<file path="config.mk">
export PLATFORM = asap7
export DESIGN_NAME = lcd_spi_monitor
export DESIGN_NICKNAME = d
export VERILOG_FILES = /design/src/rtl/lcd_spi_monitor_pkg.sv /design/src/rtl/lcd_spi_monitor_fifo.sv /design/src/rtl/lcd_spi_monitor.sv
export SDC_FILE = /design/constraint.sdc
export NUM_CORES = 1
export LEC_CHECK = 0
export ABC_AREA = 1
export ABC_CLOCK_PERIOD_IN_PS = 781
export BUFFER_PORTS_ARGS = -buffer_cell BUFx4_ASAP7_75t_R
export CAP_MARGIN = 20
export CORE_MARGIN = 1
export CORE_UTILIZATION = 55
export CORNER = TC
export CTS_CLUSTER_DIAMETER = 8
export DETAILED_ROUTE_END_ITERATION = 10
export MAX_ROUTING_LAYER = M5
export PLACE_DENSITY = 0.74
export SLEW_MARGIN = 20
export SYNTH_ARGS = -nofsm -noshare
export SYNTH_HDL_FRONTEND = slang
export SYNTH_SLANG_ARGS = --single-unit
</file>
<file path="constraint.sdc">
# times in ps, capacitances in fF
create_clock -name clk -period 781 [get_ports clk]
set_clock_uncertainty 20 [all_clocks]
set_input_delay 78.1 -clock clk [delete_from_list [all_inputs] [get_ports clk]]
set_output_delay 78.1 -clock clk [all_outputs]
set_load 2 [all_outputs]
</file>
<file path="src/rtl/lcd_spi_monitor_pkg.sv">
// Shared opcodes, decoder state encoding and reset defaults for the LCD bus monitor.
package lcd_spi_monitor_pkg;

  localparam logic [7:0] CMD_CASET = 8'h2A;
  localparam logic [7:0] CMD_RASET = 8'h2B;
  localparam logic [7:0] CMD_RAMWR = 8'h2C;

  localparam int DEF_FIFO_DEPTH = 16;
  localparam int DEF_COORD_W    = 9;
  localparam int DEF_COL_END    = 239;
  localparam int DEF_ROW_END    = 319;

  typedef enum logic [2:0] {
    DEC_IDLE,
    DEC_CASET,
    DEC_RASET,
    DEC_RAMWR,
    DEC_OTHER
  } dec_state_e;

  function automatic dec_state_e cmd_to_state(input logic [7:0] cmd);
    case (cmd)
      CMD_CASET: return DEC_CASET;
      CMD_RASET: return DEC_RASET;
      CMD_RAMWR: return DEC_RAMWR;
      default:   return DEC_OTHER;
    endcase
  endfunction

endpackage

</file>
<file path="src/rtl/lcd_spi_monitor_fifo.sv">
// Generic synchronous FIFO with valid/ready head and full flag; a write while
// full is accepted only if the head is popped in the same cycle.
module sync_fifo #(
  parameter int WIDTH = 9,
  parameter int DEPTH = 16
) (
  input  logic             clk,
  input  logic             resetn,
  input  logic             wr_en_i,
  input  logic [WIDTH-1:0] wr_data_i,
  output logic             full_o,
  output logic             rd_valid_o,
  output logic [WIDTH-1:0] rd_data_o,
  input  logic             rd_ready_i
);

  localparam int AW = $clog2(DEPTH);

  logic [WIDTH-1:0] mem_q [DEPTH];
  logic [AW-1:0]    wr_ptr_q, rd_ptr_q;
  logic [AW:0]      count_q;
  logic             push, pop;

  assign rd_valid_o = (count_q != '0);
  assign full_o     = (count_q == (AW+1)'(DEPTH));
  assign pop        = rd_valid_o && rd_ready_i;
  assign push       = wr_en_i && (!full_o || pop);
  // Head reads as zero when empty so the outputs have a defined reset value.
  assign rd_data_o  = rd_valid_o ? mem_q[rd_ptr_q] : '0;

  always_ff @(posedge clk) begin
    if (push) mem_q[wr_ptr_q] <= wr_data_i;
  end

  always_ff @(posedge clk or negedge resetn) begin
    if (!resetn) begin
      wr_ptr_q <= '0;
      rd_ptr_q <= '0;
      count_q  <= '0;
    end else begin
      if (push) wr_ptr_q <= wr_ptr_q + AW'(1);
      if (pop)  rd_ptr_q <= rd_ptr_q + AW'(1);
      case ({push, pop})
        2'b10:   count_q <= count_q + (AW+1)'(1);
        2'b01:   count_q <= count_q - (AW+1)'(1);
        default: count_q <= count_q;
      endcase
    end
  end

endmodule

</file>
<file path="src/rtl/lcd_spi_monitor.sv">
// Passive LCD write-bus monitor: bit capture, byte FIFO for host readback, and
// a CASET/RASET/RAMWR decoder that reports every written pixel with its coordinate.
module lcd_spi_monitor
  import lcd_spi_monitor_pkg::*;
#(
  parameter int FIFO_DEPTH = DEF_FIFO_DEPTH,
  parameter int COORD_W    = DEF_COORD_W,
  parameter int DEF_X1     = DEF_COL_END,
  parameter int DEF_Y1     = DEF_ROW_END
) (
  input  logic               clk,
  input  logic               resetn,
  input  logic               lcd_resetn,
  input  logic               lcd_cs,
  input  logic               lcd_rs,
  input  logic               lcd_data,
  output logic               byte_valid,
  output logic [7:0]         byte_data,
  output logic               byte_rs,
  input  logic               byte_ready,
  output logic               fifo_overflow,
  output logic               frame_error,
  output logic               pix_valid,
  output logic [15:0]        pix_data,
  output logic [COORD_W-1:0] pix_x,
  output logic [COORD_W-1:0] pix_y,
  output logic               frame_done
);

  logic [7:0] shift_q;
  logic [2:0] bit_cnt_q;
  logic       strobe_q;
  logic [7:0] strobe_byte_q;
  logic       strobe_rs_q;
  logic       frame_error_q;
  logic       overflow_q;
  logic [7:0] byte_d;

  assign byte_d = {shift_q[6:0], lcd_data};

  always_ff @(posedge clk or negedge resetn) begin
    if (!resetn) begin
      shift_q       <= '0;
      bit_cnt_q     <= '0;
      strobe_q      <= 1'b0;
      strobe_byte_q <= '0;
      strobe_rs_q   <= 1'b0;
      frame_error_q <= 1'b0;
    end else begin
      strobe_q      <= 1'b0;
      frame_error_q <= 1'b0;
      if (!lcd_cs) begin
        shift_q   <= byte_d;
        bit_cnt_q <= bit_cnt_q + 3'd1;
        if (bit_cnt_q == 3'd7) begin
          strobe_q      <= 1'b1;
          strobe_byte_q <= byte_d;
          strobe_rs_q   <= lcd_rs;
        end
      end else begin
        bit_cnt_q <= '0;
        if (bit_cnt_q != 3'd0) frame_error_q <= 1'b1;
      end
    end
  end

  logic       fifo_full;
  logic [8:0] fifo_head;

  sync_fifo #(
    .WIDTH(9),
    .DEPTH(FIFO_DEPTH)
  ) u_fifo (
    .clk       (clk),
    .resetn    (resetn),
    .wr_en_i   (strobe_q),
    .wr_data_i ({strobe_rs_q, strobe_byte_q}),
    .full_o    (fifo_full),
    .rd_valid_o(byte_valid),
    .rd_data_o (fifo_head),
    .rd_ready_i(byte_ready)
  );

  assign byte_rs   = fifo_head[8];
  assign byte_data = fifo_head[7:0];

  always_ff @(posedge clk or negedge resetn) begin
    if (!resetn) begin
      overflow_q <= 1'b0;
    end else if (strobe_q && fifo_full && !(byte_valid && byte_ready)) begin
      overflow_q <= 1'b1;
    end
  end

  typedef struct packed {
    dec_state_e         state;
    logic [2:0]         pidx;
    logic [7:0]         p0;
    logic [7:0]         p1;
    logic [7:0]         p2;
    logic [7:0]         hi;
    logic               have_hi;
    logic [COORD_W-1:0] x0;
    logic [COORD_W-1:0] x1;
    logic [COORD_W-1:0] y0;
    logic [COORD_W-1:0] y1;
    logic [COORD_W-1:0] x;
    logic [COORD_W-1:0] y;
    logic               pix_valid;
    logic               frame_done;
    logic [15:0]        pix_data;
    logic [COORD_W-1:0] pix_x;
    logic [COORD_W-1:0] pix_y;
  } dec_t;

  localparam dec_t DEC_RST = '{
    state:   DEC_IDLE,
    x1:      COORD_W'(DEF_X1),
    y1:      COORD_W'(DEF_Y1),
    default: '0
  };

  dec_t               dec_q;
  logic [COORD_W-1:0] par_start, par_end;

  assign par_start = COORD_W'({dec_q.p0, dec_q.p1});
  assign par_end   = COORD_W'({dec_q.p2, strobe_byte_q});

  always_ff @(posedge clk or negedge resetn) begin
    if (!resetn) begin
      dec_q <= DEC_RST;
    end else if (!lcd_resetn) begin
      dec_q <= DEC_RST;
    end else begin
      dec_q.pix_valid  <= 1'b0;
      dec_q.frame_done <= 1'b0;
      if (strobe_q && !strobe_rs_q) begin
        // Any command aborts the current sequence, including a half pixel.
        dec_q.state   <= cmd_to_state(strobe_byte_q);
        dec_q.pidx    <= '0;
        dec_q.have_hi <= 1'b0;
        dec_q.x       <= dec_q.x0;
        dec_q.y       <= dec_q.y0;
      end else if (strobe_q) begin
        case (dec_q.state)
          DEC_CASET, DEC_RASET: begin
            if (dec_q.pidx != 3'd4) dec_q.pidx <= dec_q.pidx + 3'd1;
            case (dec_q.pidx)
              3'd0: dec_q.p0 <= strobe_byte_q;
              3'd1: dec_q.p1 <= strobe_byte_q;
              3'd2: dec_q.p2 <= strobe_byte_q;
              3'd3: begin
                if (dec_q.state == DEC_CASET) begin
                  dec_q.x0 <= par_start;
                  dec_q.x1 <= par_end;
                end else begin
                  dec_q.y0 <= par_start;
                  dec_q.y1 <= par_end;
                end
              end
              default: ;
            endcase
          end
          DEC_RAMWR: begin
            if (!dec_q.have_hi) begin
              dec_q.hi      <= strobe_byte_q;
              dec_q.have_hi <= 1'b1;
            end else begin
              dec_q.have_hi   <= 1'b0;
              dec_q.pix_valid <= 1'b1;
              dec_q.pix_data  <= {dec_q.hi, strobe_byte_q};
              dec_q.pix_x     <= dec_q.x;
              dec_q.pix_y     <= dec_q.y;
              if (dec_q.x == dec_q.x1) begin
                dec_q.x <= dec_q.x0;
                if (dec_q.y == dec_q.y1) begin
                  dec_q.y          <= dec_q.y0;
                  dec_q.frame_done <= 1'b1;
                end else begin
                  dec_q.y <= dec_q.y + COORD_W'(1);
                end
              end else begin
                dec_q.x <= dec_q.x + COORD_W'(1);
              end
            end
          end
          default: ;
        endcase
      end
    end
  end

  assign fifo_overflow = overflow_q;
  assign frame_error   = frame_error_q;
  assign pix_valid     = dec_q.pix_valid;
  assign pix_data      = dec_q.pix_data;
  assign pix_x         = dec_q.pix_x;
  assign pix_y         = dec_q.pix_y;
  assign frame_done    = dec_q.frame_done;

endmodule

</file>
==> summary.txt, run 1 <==
STA
  • Max Clk Rate: 1590 MHz
  • Setup TNS: 0 ps
  • Final Hold Vio Count: 0
  • Final setup vio count: 0
  • Period utilization: 80.5%
  • Min cycle time layout: 629 ps
  • Max-slew headroom: 30.3%
  • Unrepaired setup endpoints after global routing: false
  • Worst-margin pin slew: 223 ps
  • Hold slack: 6.99 ps
  • Slew Limit Fails: 0

Global routing
  • M3 Track Usage GR: 20.8%
  • Top Usage Layer GRT: M2
  • M4 GRT Util: 2.35%
  • Pin count of the biggest net entering global routing: 79
  • First-pass GRT wire length: 6660 µm
  • Number of global-route vias before repair: 12400
  • M2 usage: 27.7%
  • GRT overflow: 0
  • Tot GR Track Use: 14.1%

Route
  • Vias: 13700
  • Starting DRT DRC Count: 335
  • M4 routed WL: 372 µm
  • Detail-routed via count per cell: 7.38
  • WL/cell: 2.28 µm
  • Drt pass-1 iters: 4
  • WL M3: 2000 µm
  • Routed Antenna Nets: 0
  • DRT Wirelength: 4250 µm
  • DRC: 0
  • Wl on M2: 1790 µm

Logic synthesis
  • Xor/xnor share of the synthesized area: 2.81%
  • Main combinational cell family by area after synthesis: compound AO/OA/AOI/OAI gates
  • Synth unique cells: 38
  • Post-synth top area share: 26.2%
  • Synthesized instance count: 1541
  • Yosys reg bits: 294
  • Post-synthesis adder-cell area fraction: 0.188%
  • Post-synthesis simple-gate area fraction: 21.1%
  • Syn_area_per_cell: 0.141 µm²
  • Area contributors post-synth: DFFASRHQNx1 26%, DFFHQNx1 19%, OA21x2 8.1%
  • Sequential cell area fraction in the yosys report: 45.6%
  • Yosys Warn Count: 1
  • Largest area contributor in the synthesized netlist: DFFASRHQNx1
  • Compound-Gate Fraction of Synth Area: 22.8%
  • Mapped Area: 217 µm²

Critical path
  • CP startpoint kind: flop
  • Crit end category: output pin
  • Worst Setup Path Type: flop to output pin
  • WP data arrival: 531 ps
  • CP delay by family, top: buffers and inverters
  • Crit Path Max Fanout: 36
  • Crit path max-delay cell type: DFFASRHQNx1
  • CP Buf/Inv Count: 3
  • CP max stage delay: 106 ps
  • Critical Path RT: 683 ps
  • Crit path cell chain: INVx1 > NAND2x1 > BUFx3 > OA21x2 > OA21x2 > AOI21x1 > OAI21x1 > AOI21x1 > BUFx4

Pwr
  • Part of the power in the clock network: 30.3%
  • Combinational power share: 34.0%
  • Reg power frac: 35.7%
  • Worst vdd ir: 2.75 mV
  • Int Power: 0.788 mW
  • Pwr dens: 5140 nW/µm²
  • P_leak: 189 nW
  • Net Sw Power: 0.417 mW
  • Switching Fraction: 34.6%
  • Total Power: 1.21 mW

Placement
  • DP Wirelength: 2880 µm
  • PortBufs: 54
  • RePlAce Congestion: 0.618

Final layout
  • Commonest non-fill, non-tap cell in the layout: NAND2x1
  • # nets final: 1695
  • Final core occ: 60.0%
  • # diodes: 0
  • Commonest non-fill, non-tap cells in the layout: 175 x NAND2x1, 173 x OA21x2, 150 x DFFASRHQNx1, 150 x TIEHIx1, 144 x DFFHQNx1
  • Share of cells above drive strength 1: 25.7%
  • Layout area overhead: 8.05%

Clock tree
  • Clock transition at path regs: 15 ps
  • Post-CTS Setup Bufs: 0
  • CTS buffer count: 37
  • CTS tree: done
  • CTS Sinks: 294
  • Hold buffer count at CTS: 5
  • Post_cts resized: 0
  • Clock latency on the worst-skew pair: 98 ps
  • H-Tree Depth: 2
  • CTS max path bufs: 3
  • Root cell of the clock tree: BUFx4

Floorplan
  • Initial core utilization: 55.5%
  • Core ar.: 391 µm²
  • Die height: 21.9 µm
  • Die area: 478 µm²
  • DIE WIDTH: 21.9 µm
  • IO Pins: 55
  • Site Rows: 73

Run status
  • Status: complete, no violations

Run
  • Total of max-cap violations: 0

Min path
  • Worst min path class: input port to asynchronous set/reset pin
==> final cells by class <==
type	count	area (µm²)
clock inverters	2	0.117
clock buffers	66	8.92
fillers	2046	156
inverters	140	6.33
multi-input cells	990	102
well taps	146	4.26
repair buffers	73	7.64
flip-flops and latches	294	98.9
tie cells	150	6.56
==> layer usage <==
metal | vias to the layer above | share of wire (%)
M1 | 5159 | -
M2 | 7780 | 42
M3 | 713 | 47
M4 | 86 | 8.8
M5 | 0 | 2.0
M6 | 0 | 0
M7 | - | 0
==> synth_stat cells, drive strengths merged <==
master and n:
AND2 37, AND3 21, AND4 4, AO21 136, AO22 34, AOI21 59, AOI22 3, BUF 116
DFFASRHQN 150, DFFHQN 144, FA 2, INV 140, NAND2 199, NAND3 19, NOR2 141, NOR3 4
OA21 173, OA211 11, OAI21 55, OAI22 3, OR3 49, OR4 2, TIEHI 1, XNOR2 10
XOR2 28
==> stage by stage <==
stage / instances / setup slack, ps / area (µm²)
after CTS: 1856 / 154 / 233
final: 1861 / 152 / 234
after detailed placement: 1783 / 262 / 224
after global placement: 1781 / 269 / 224
after floorplan: 1690 / 389 / 223
after global routing: 1861 / 123 / 234
==> power by group through the flow <==
stage | Combinational (mW) | Clock [mW] | Sequential (mW)
floorplan | 0.360 | 0 | 0.417
global placement | 0.405 | 0 | 0.440
detailed placement | 0.408 | 0 | 0.441
CTS | 0.409 | 0.368 | 0.431
global route | 0.429 | 0.384 | 0.432
finish | 0.410 | 0.365 | 0.431
==> path summary, 6_finish.rpt <==
| path | start | endpoint | slack, ps | cells after the start |
|---|---|---|---|---|
| min in group clk | lcd_resetn | dec_q[79]$_DFFE_PN1P_ | 9 | 3 |
| worst min-delay path | resetn | pix_y[4]$_DFFE_PN0P_ | 7 | 2 |
| worst max-delay path | u_fifo.rd_ptr_q[1]$_DFFE_PN0P_ | byte_data[3] | 152 | 9 |
| max in group asynchronous | resetn | dec_q[126]$_DFFE_PN0P_ | 519 | 5 |
| worst min register to register | dec_q[88]$_DFFE_PN0P_ | dec_q[88]$_DFFE_PN0P_ | 37 | 1 |
| worst max register to register | strobe_q$_DFF_PN0_ | dec_q[44]$_DFFE_PN0P_ | 291 | 10 |
==> state kept, by name, indices dropped and copies added, names as in the netlist, 3 cells and up <==
register	count
bit_cnt_q	3
u_fifo.mem_q	144
pix_data	16
strobe_byte_q	8
u_fifo.wr_ptr_q	4
pix_x	9
u_fifo.count_q	5
pix_y	9
u_fifo.rd_ptr_q	4
dec_q	79
shift_q	7
==> logic make-up after synthesis <==
logic type / after synthesis
adder cells (fa/ha/maj): 2
buffers and inverters: 256
other: 1
flip-flops: 294
XOR/XNOR: 38
AND/OR/NAND/NOR: 476
AO/OA/AOI/OAI: 474
(Power assumes the default switching activity.)
==> inputs of run 2 (changes only) <==
- ABC_CLOCK_PERIOD_IN_PS: 781 -> 520
- PLACE_DENSITY: 0.74 -> 0.77
- clock period: 781 -> 520 ps (I/O delays scaled with it)
==> summary.txt, run 2 (synthesis gave the netlist of run 1 again) <==
Global routing
  • Number of global-route vias before repair: 12500
  • First-pass GRT wire length: 6700 µm
  • Tot GR Track Use: 14.0%
  • Pin count of the biggest net entering global routing: 55
  • GRT overflow: 0

Min path
  • Hold endpoint: dec_q[74]$_DFFE_PN1P_
  • Min-delay src: lcd_resetn
  • Hold path depth: 4
  • Worst min path class: input port to flop

STA
  • Setup TNS: 0 ps
  • Worst-margin pin slew: 168 ps
  • Max-slew headroom: 47.4%
  • Max Clk Rate: 2060 MHz
  • Slew Limit Fails: 0
  • Final Hold Vio Count: 0
  • Final worst slack: 34.1 ps
  • Period utilization: 93.4%
  • Final setup vio count: 0
  • Min cycle time layout: 486 ps
  • Unrepaired setup endpoints after global routing: false

Final layout
  • Layout area overhead: 9.35%
  • Commonest non-fill, non-tap cells in the layout: 175 x NAND2x1, 173 x OA21x2, 150 x DFFASRHQNx1, 150 x TIEHIx1, 144 x DFFHQNx1
  • Design Area, Final: 237 µm²
  • Max reg flops: 144
  • Share of cells above drive strength 1: 26.7%
  • # nets final: 1718
  • Biggest register: u_fifo.mem_q
  • Biggest regs: u_fifo.mem_q (144), dec_q (79), pix_data (16)
  • # diodes: 0
  • Layout Cells excl Fill: 1884
  • Commonest non-fill, non-tap cell in the layout: NAND2x1

Clock tree
  • Clock transition at path regs: 17 ps
  • CTS Sinks: 294
  • H-Tree Depth: 2
  • CTS buffer count: 37
  • Clock latency on the worst-skew pair: 98 ps
  • Post-CTS Setup Bufs: 0
  • Root cell of the clock tree: BUFx4
  • CTS tree: done
  • CTS max path bufs: 3

Placement
  • Worst slack at placement: 108 ps
  • DP Wirelength: 2750 µm
  • RePlAce Congestion: 0.646
  • Area after DPL: 225 µm²
  • PortBufs: 54
  • Inst Count DP: 1794

Pwr
  • Worst vdd ir: 3.58 mV
  • P_leak: 193 nW
  • Total Power: 1.88 mW
  • Pwr dens: 7940 nW/µm²

Run
  • Total of max-cap violations: 0

Critical path
  • Reg-to-reg endpoint: u_fifo.count_q[3]$_DFFE_PN0P_
  • Reg2Reg Setup Slack: 104 ps
  • Crit Path Max Fanout: 14
  • CP startpoint kind: flop
  • Worst Setup Path Type: flop to output pin
  • Critical Path RT: 448 ps
  • WP data arrival: 414 ps
  • Cell depth of the worst flop-to-flop path: 10
  • Crit end category: output pin
  • R2R Path Start: u_fifo.count_q[0]$_DFFE_PN0P_

Floorplan
  • Site Rows: 73
  • Core ar.: 391 µm²
  • Die height: 21.9 µm
  • DIE WIDTH: 21.9 µm
  • Initial core utilization: 55.5%
  • Die area: 478 µm²
  • IO Pins: 55

Route
  • Drt pass-1 iters: 3
  • Starting DRT DRC Count: 329
  • Routed Antenna Nets: 0
  • DRC: 0
  • Detail-routed via count per cell: 7.28
  • DRT Wirelength: 4230 µm
  • Vias: 13700
  • WL/cell: 2.25 µm

Run status
  • Status: complete, no violations
==> run 2: changes by cell type in the layout (fill, tap and decap cells not counted), moves of 2 or more <==
cell,before,now
BUFx3,7,16
BUFx6f,2,5
BUFx16f,2,0
INVx3,3,8
BUFx10,2,9
==> run 2: worst max path at each step <==
| stage | slack (ps) | from | endpoint | cells past startpoint |
|---|---|---|---|---|
| 6_report | 34 | u_fifo.rd_ptr_q[0]$_DFFE_PN0P_ | byte_data[6] | 9 |
| 5_1_grt | 9 | u_fifo.rd_ptr_q[0]$_DFFE_PN0P_ | byte_data[6] | 9 |
| 4_1_cts | 28 | u_fifo.rd_ptr_q[0]$_DFFE_PN0P_ | byte_data[6] | 9 |
| 3_5_place_dp | 108 | u_fifo.count_q[0]$_DFFE_PN0P_ | u_fifo.count_q[3]$_DFFE_PN0P_ | 10 |
| 3_3_place_gp | 119 | u_fifo.count_q[0]$_DFFE_PN0P_ | u_fifo.count_q[3]$_DFFE_PN0P_ | 10 |
| 2_1_floorplan | 128 | u_fifo.count_q[0]$_DFFE_PN0P_ | u_fifo.count_q[3]$_DFFE_PN0P_ | 10 |
==> run 2: what timing repair did <==
action / in CTS / in global routing
endpoints found under the setup margin: 0 / 0
hold buffers: 20 / 0
gates resized for setup: 0 / 0
hold endpoints to repair: 83 / 0
==> run 2: routing by layer <==
layer	track usage [%]	vias up	routed length (µm)
M2	27.6	7659	1700
M3	21.0	765	2010
M4	2.48	81	448
M7	-	-	0
M5	1.77	0	76
M6	-	0	0
M1	-	5205	-
==> run 2: report_power, final <==
part	switching, mW	total (mW)	leakage [nW]	internal (mW)
sequential	0.0278	0.617	53.9	0.589
combinational	0.373	0.662	125	0.289
clock	0.249	0.604	13.5	0.355
total	0.649	1.88	193	1.23
==> run 2: per-stage QoR <==
stage	hold slack (ps)	utilization, %
CTS	1.31	60.6
global placement	36.4	57.6
floorplan	5.33	-
finish	5.49	60.7
global route	0.148	60.7
detailed placement	36.6	57.6
==> run 2: area by class of cell <==
class,instances,area [µm²]
Clock buffer,62,9.70
Clock inverter,6,0.437
Fill cell,1998,153
Inverter,140,6.33
Multi-Input combinational cell,990,102
Sequential cell,294,98.9
Tap cell,146,4.26
Tie cell,150,6.56
Timing Repair Buffer,96,9.36
==> run 2: critical path, cell delays in order (launching register included) <==
cell and delay, ps:
DFFASRHQNx1 69, INVx2 13, NAND2x1 57, BUFx6f 45, NOR2x1 14, OR3x1 30, OAI21x1 14, AO21x1 25
AOI21x1 13, BUFx4 34
==> inputs of run 3 (changes only) <==
- ABC_CLOCK_PERIOD_IN_PS: 520 -> 550
- CAP_MARGIN: 20 -> not set
- CTS_CLUSTER_DIAMETER: 8 -> 15
- PLACE_DENSITY: 0.77 -> 0.74
- clock period: 520 -> 550 ps (I/O delays scaled with it)
==> summary.txt, run 3 (synthesis gave the netlist of run 1 again) <==
Critical path
  • Worst Setup Path Type: flop to output pin
  • Crit path max-delay cell type: DFFASRHQNx1
  • Crit path cell chain: NAND2x1 > BUFx3 > NOR2x1 > OR3x1 > OAI21x1 > AO21x1 > AOI21x1 > BUFx4
  • Crit Path Max Fanout: 36
  • CP max stage delay: 99 ps
  • WP data arrival: 457 ps
  • CP startpoint kind: flop
  • Crit end category: output pin
  • Critical Path RT: 475 ps

Floorplan
  • Die height: 21.9 µm
  • IO Pins: 55
  • Core ar.: 391 µm²
  • Die area: 478 µm²
  • Initial core utilization: 55.5%
  • DIE WIDTH: 21.9 µm
  • Site Rows: 73

Final layout
  • Commonest non-fill, non-tap cell in the layout: NAND2x1
  • Fillcell total: 2047
  • Biggest regs: u_fifo.mem_q (144), dec_q (79), pix_data (16)
  • Share of cells above drive strength 1: 26.4%
  • # nets final: 1712
  • Layout area overhead: 9.32%
  • Multi-input logic area: 102 µm²
  • Max reg flops: 144
  • Commonest non-fill, non-tap cells in the layout: 175 x NAND2x1, 173 x OA21x2, 150 x DFFASRHQNx1, 150 x TIEHIx1, 144 x DFFHQNx1
  • Seq. cell area: 98.9 µm²
  • Biggest register: u_fifo.mem_q
  • # diodes: 0

Route
  • Detail-routed via count per cell: 7.31
  • Routed Antenna Nets: 0
  • Vias: 13700
  • WL/cell: 2.29 µm
  • Starting DRT DRC Count: 352
  • DRT Wirelength: 4300 µm
  • DRC: 0
  • Drt pass-1 iters: 4

Pwr
  • Worst vdd ir: 3.38 mV
  • Pwr dens: 7510 nW/µm²
  • P_leak: 193 nW

Run status
  • Status: complete, no violations

Clock tree
  • H-Tree Depth: 2
  • Clock transition at path regs: 16 ps
  • Post_cts resized: 0
  • CTS Sinks: 294
  • CTS tree: done
  • CTS buffer count: 37
  • Clock latency on the worst-skew pair: 102 ps
  • Root cell of the clock tree: BUFx4
  • CTS max path bufs: 3

Placement
  • RePlAce Congestion: 0.629
  • Worst slack at placement: 128 ps
  • PortBufs: 54
  • DP Wirelength: 2910 µm

Min path
  • Worst min path class: input port to flop

STA
  • Period utilization: 96.8%
  • Min cycle time layout: 532 ps
  • Final Hold Vio Count: 0
  • Final setup vio count: 0
  • Slew Limit Fails: 0
  • Max-slew headroom: 37.8%
  • Max Clk Rate: 1880 MHz
  • Final worst slack: 17.7 ps
  • Setup TNS: 0 ps
  • Unrepaired setup endpoints after global routing: false
  • Worst-margin pin slew: 199 ps

Run
  • Total of max-cap violations: 0

Global routing
  • Number of global-route vias before repair: 12400
  • First-pass GRT wire length: 6750 µm
  • Pin count of the biggest net entering global routing: 56
  • Tot GR Track Use: 14.3%
  • GRT overflow: 0
## run 3: cell types whose count changed in the layout (fill, tap and decap cells not counted), moves of 2 or more
cell / delta
BUFx6f: -2
BUFx2: +2
BUFx10: -5
INVx3: -3
BUFx24: +2
BUFx3: -4
BUFx16f: +2
## run 3: final cells by class
| class | instances | share of cell area [%] |
|---|---|---|
| Timing Repair Buffer | 90 | 3.81 |
| Clock inverter | 4 | 0.141 |
| Sequential cell | 294 | 41.7 |
| Inverter | 140 | 2.67 |
| Tie cell | 150 | 2.77 |
| Multi-Input combinational cell | 990 | 42.9 |
| Clock buffer | 64 | 4.24 |
| Tap cell | 146 | 1.80 |
## run 3: stage by stage
| stage | total power, mW | instances | utilization, % | hold WS (ps) | cell area, µm² |
|---|---|---|---|---|---|
| floorplan | 1.10 | 1690 | - | 8.33 | 223 |
| global placement | 1.20 | 1787 | 57.4 | 37.2 | 224 |
| detailed placement | 1.21 | 1789 | 57.5 | 37.8 | 225 |
| CTS | 1.78 | 1876 | 60.5 | 4.04 | 236 |
| global route | 1.84 | 1878 | 60.7 | 3.30 | 237 |
| finish | 1.78 | 1878 | 60.7 | 8.45 | 237 |
## run 3: worst paths after layout
kind                                          end                      startpoint  slack, ps  cells after the start
max                                  byte_data[6]  u_fifo.rd_ptr_q[0]$_DFFE_PN0P_         18                      8
min                            strobe_q$_DFF_PN0_                          lcd_cs          8                      3
max reg2reg                 dec_q[44]$_DFFE_PN0P_              strobe_q$_DFF_PN0_        124                     10
min reg2reg                 dec_q[83]$_DFFE_PN0P_           dec_q[83]$_DFFE_PN0P_         37                      1
max in group asynchronous  dec_q[128]$_DFFE_PN0P_                          resetn        403                      7
min in group asynchronous   dec_q[44]$_DFFE_PN0P_                          resetn         10                      5
## run 3: layer usage
layer | routed length [µm] | up-vias | track usage (%)
M7 | 0 | - | -
M6 | 0 | 0 | -
M5 | 88 | 0 | 1.92
M4 | 401 | 95 | 2.83
M3 | 2020 | 770 | 20.9
M2 | 1790 | 7674 | 28.1
M1 | - | 5193 | -
## run 3: critical path: cells and delay by family (launching register included)
kind / cells / cell delay, ps
AO/OA/AOI/OAI: 3 / 50
buffers and inverters: 2 / 90
flip-flops: 1 / 99
AND/OR/NAND/NOR: 3 / 91
## run 3: what timing repair did
item                       4_1_cts  5_1_grt
setup buffers                    0        0
hold endpoints to repair        86        0
hold buffers                    19        0
setup endpoints to repair        0        0
## run 3: power breakdown
| part | switching (mW) | internal, mW | total, mW |
|---|---|---|---|
| clock network | 0.235 | 0.348 | 0.583 |
| logic | 0.340 | 0.270 | 0.609 |
| registers | 0.0315 | 0.557 | 0.589 |
| total | 0.606 | 1.17 | 1.78 |
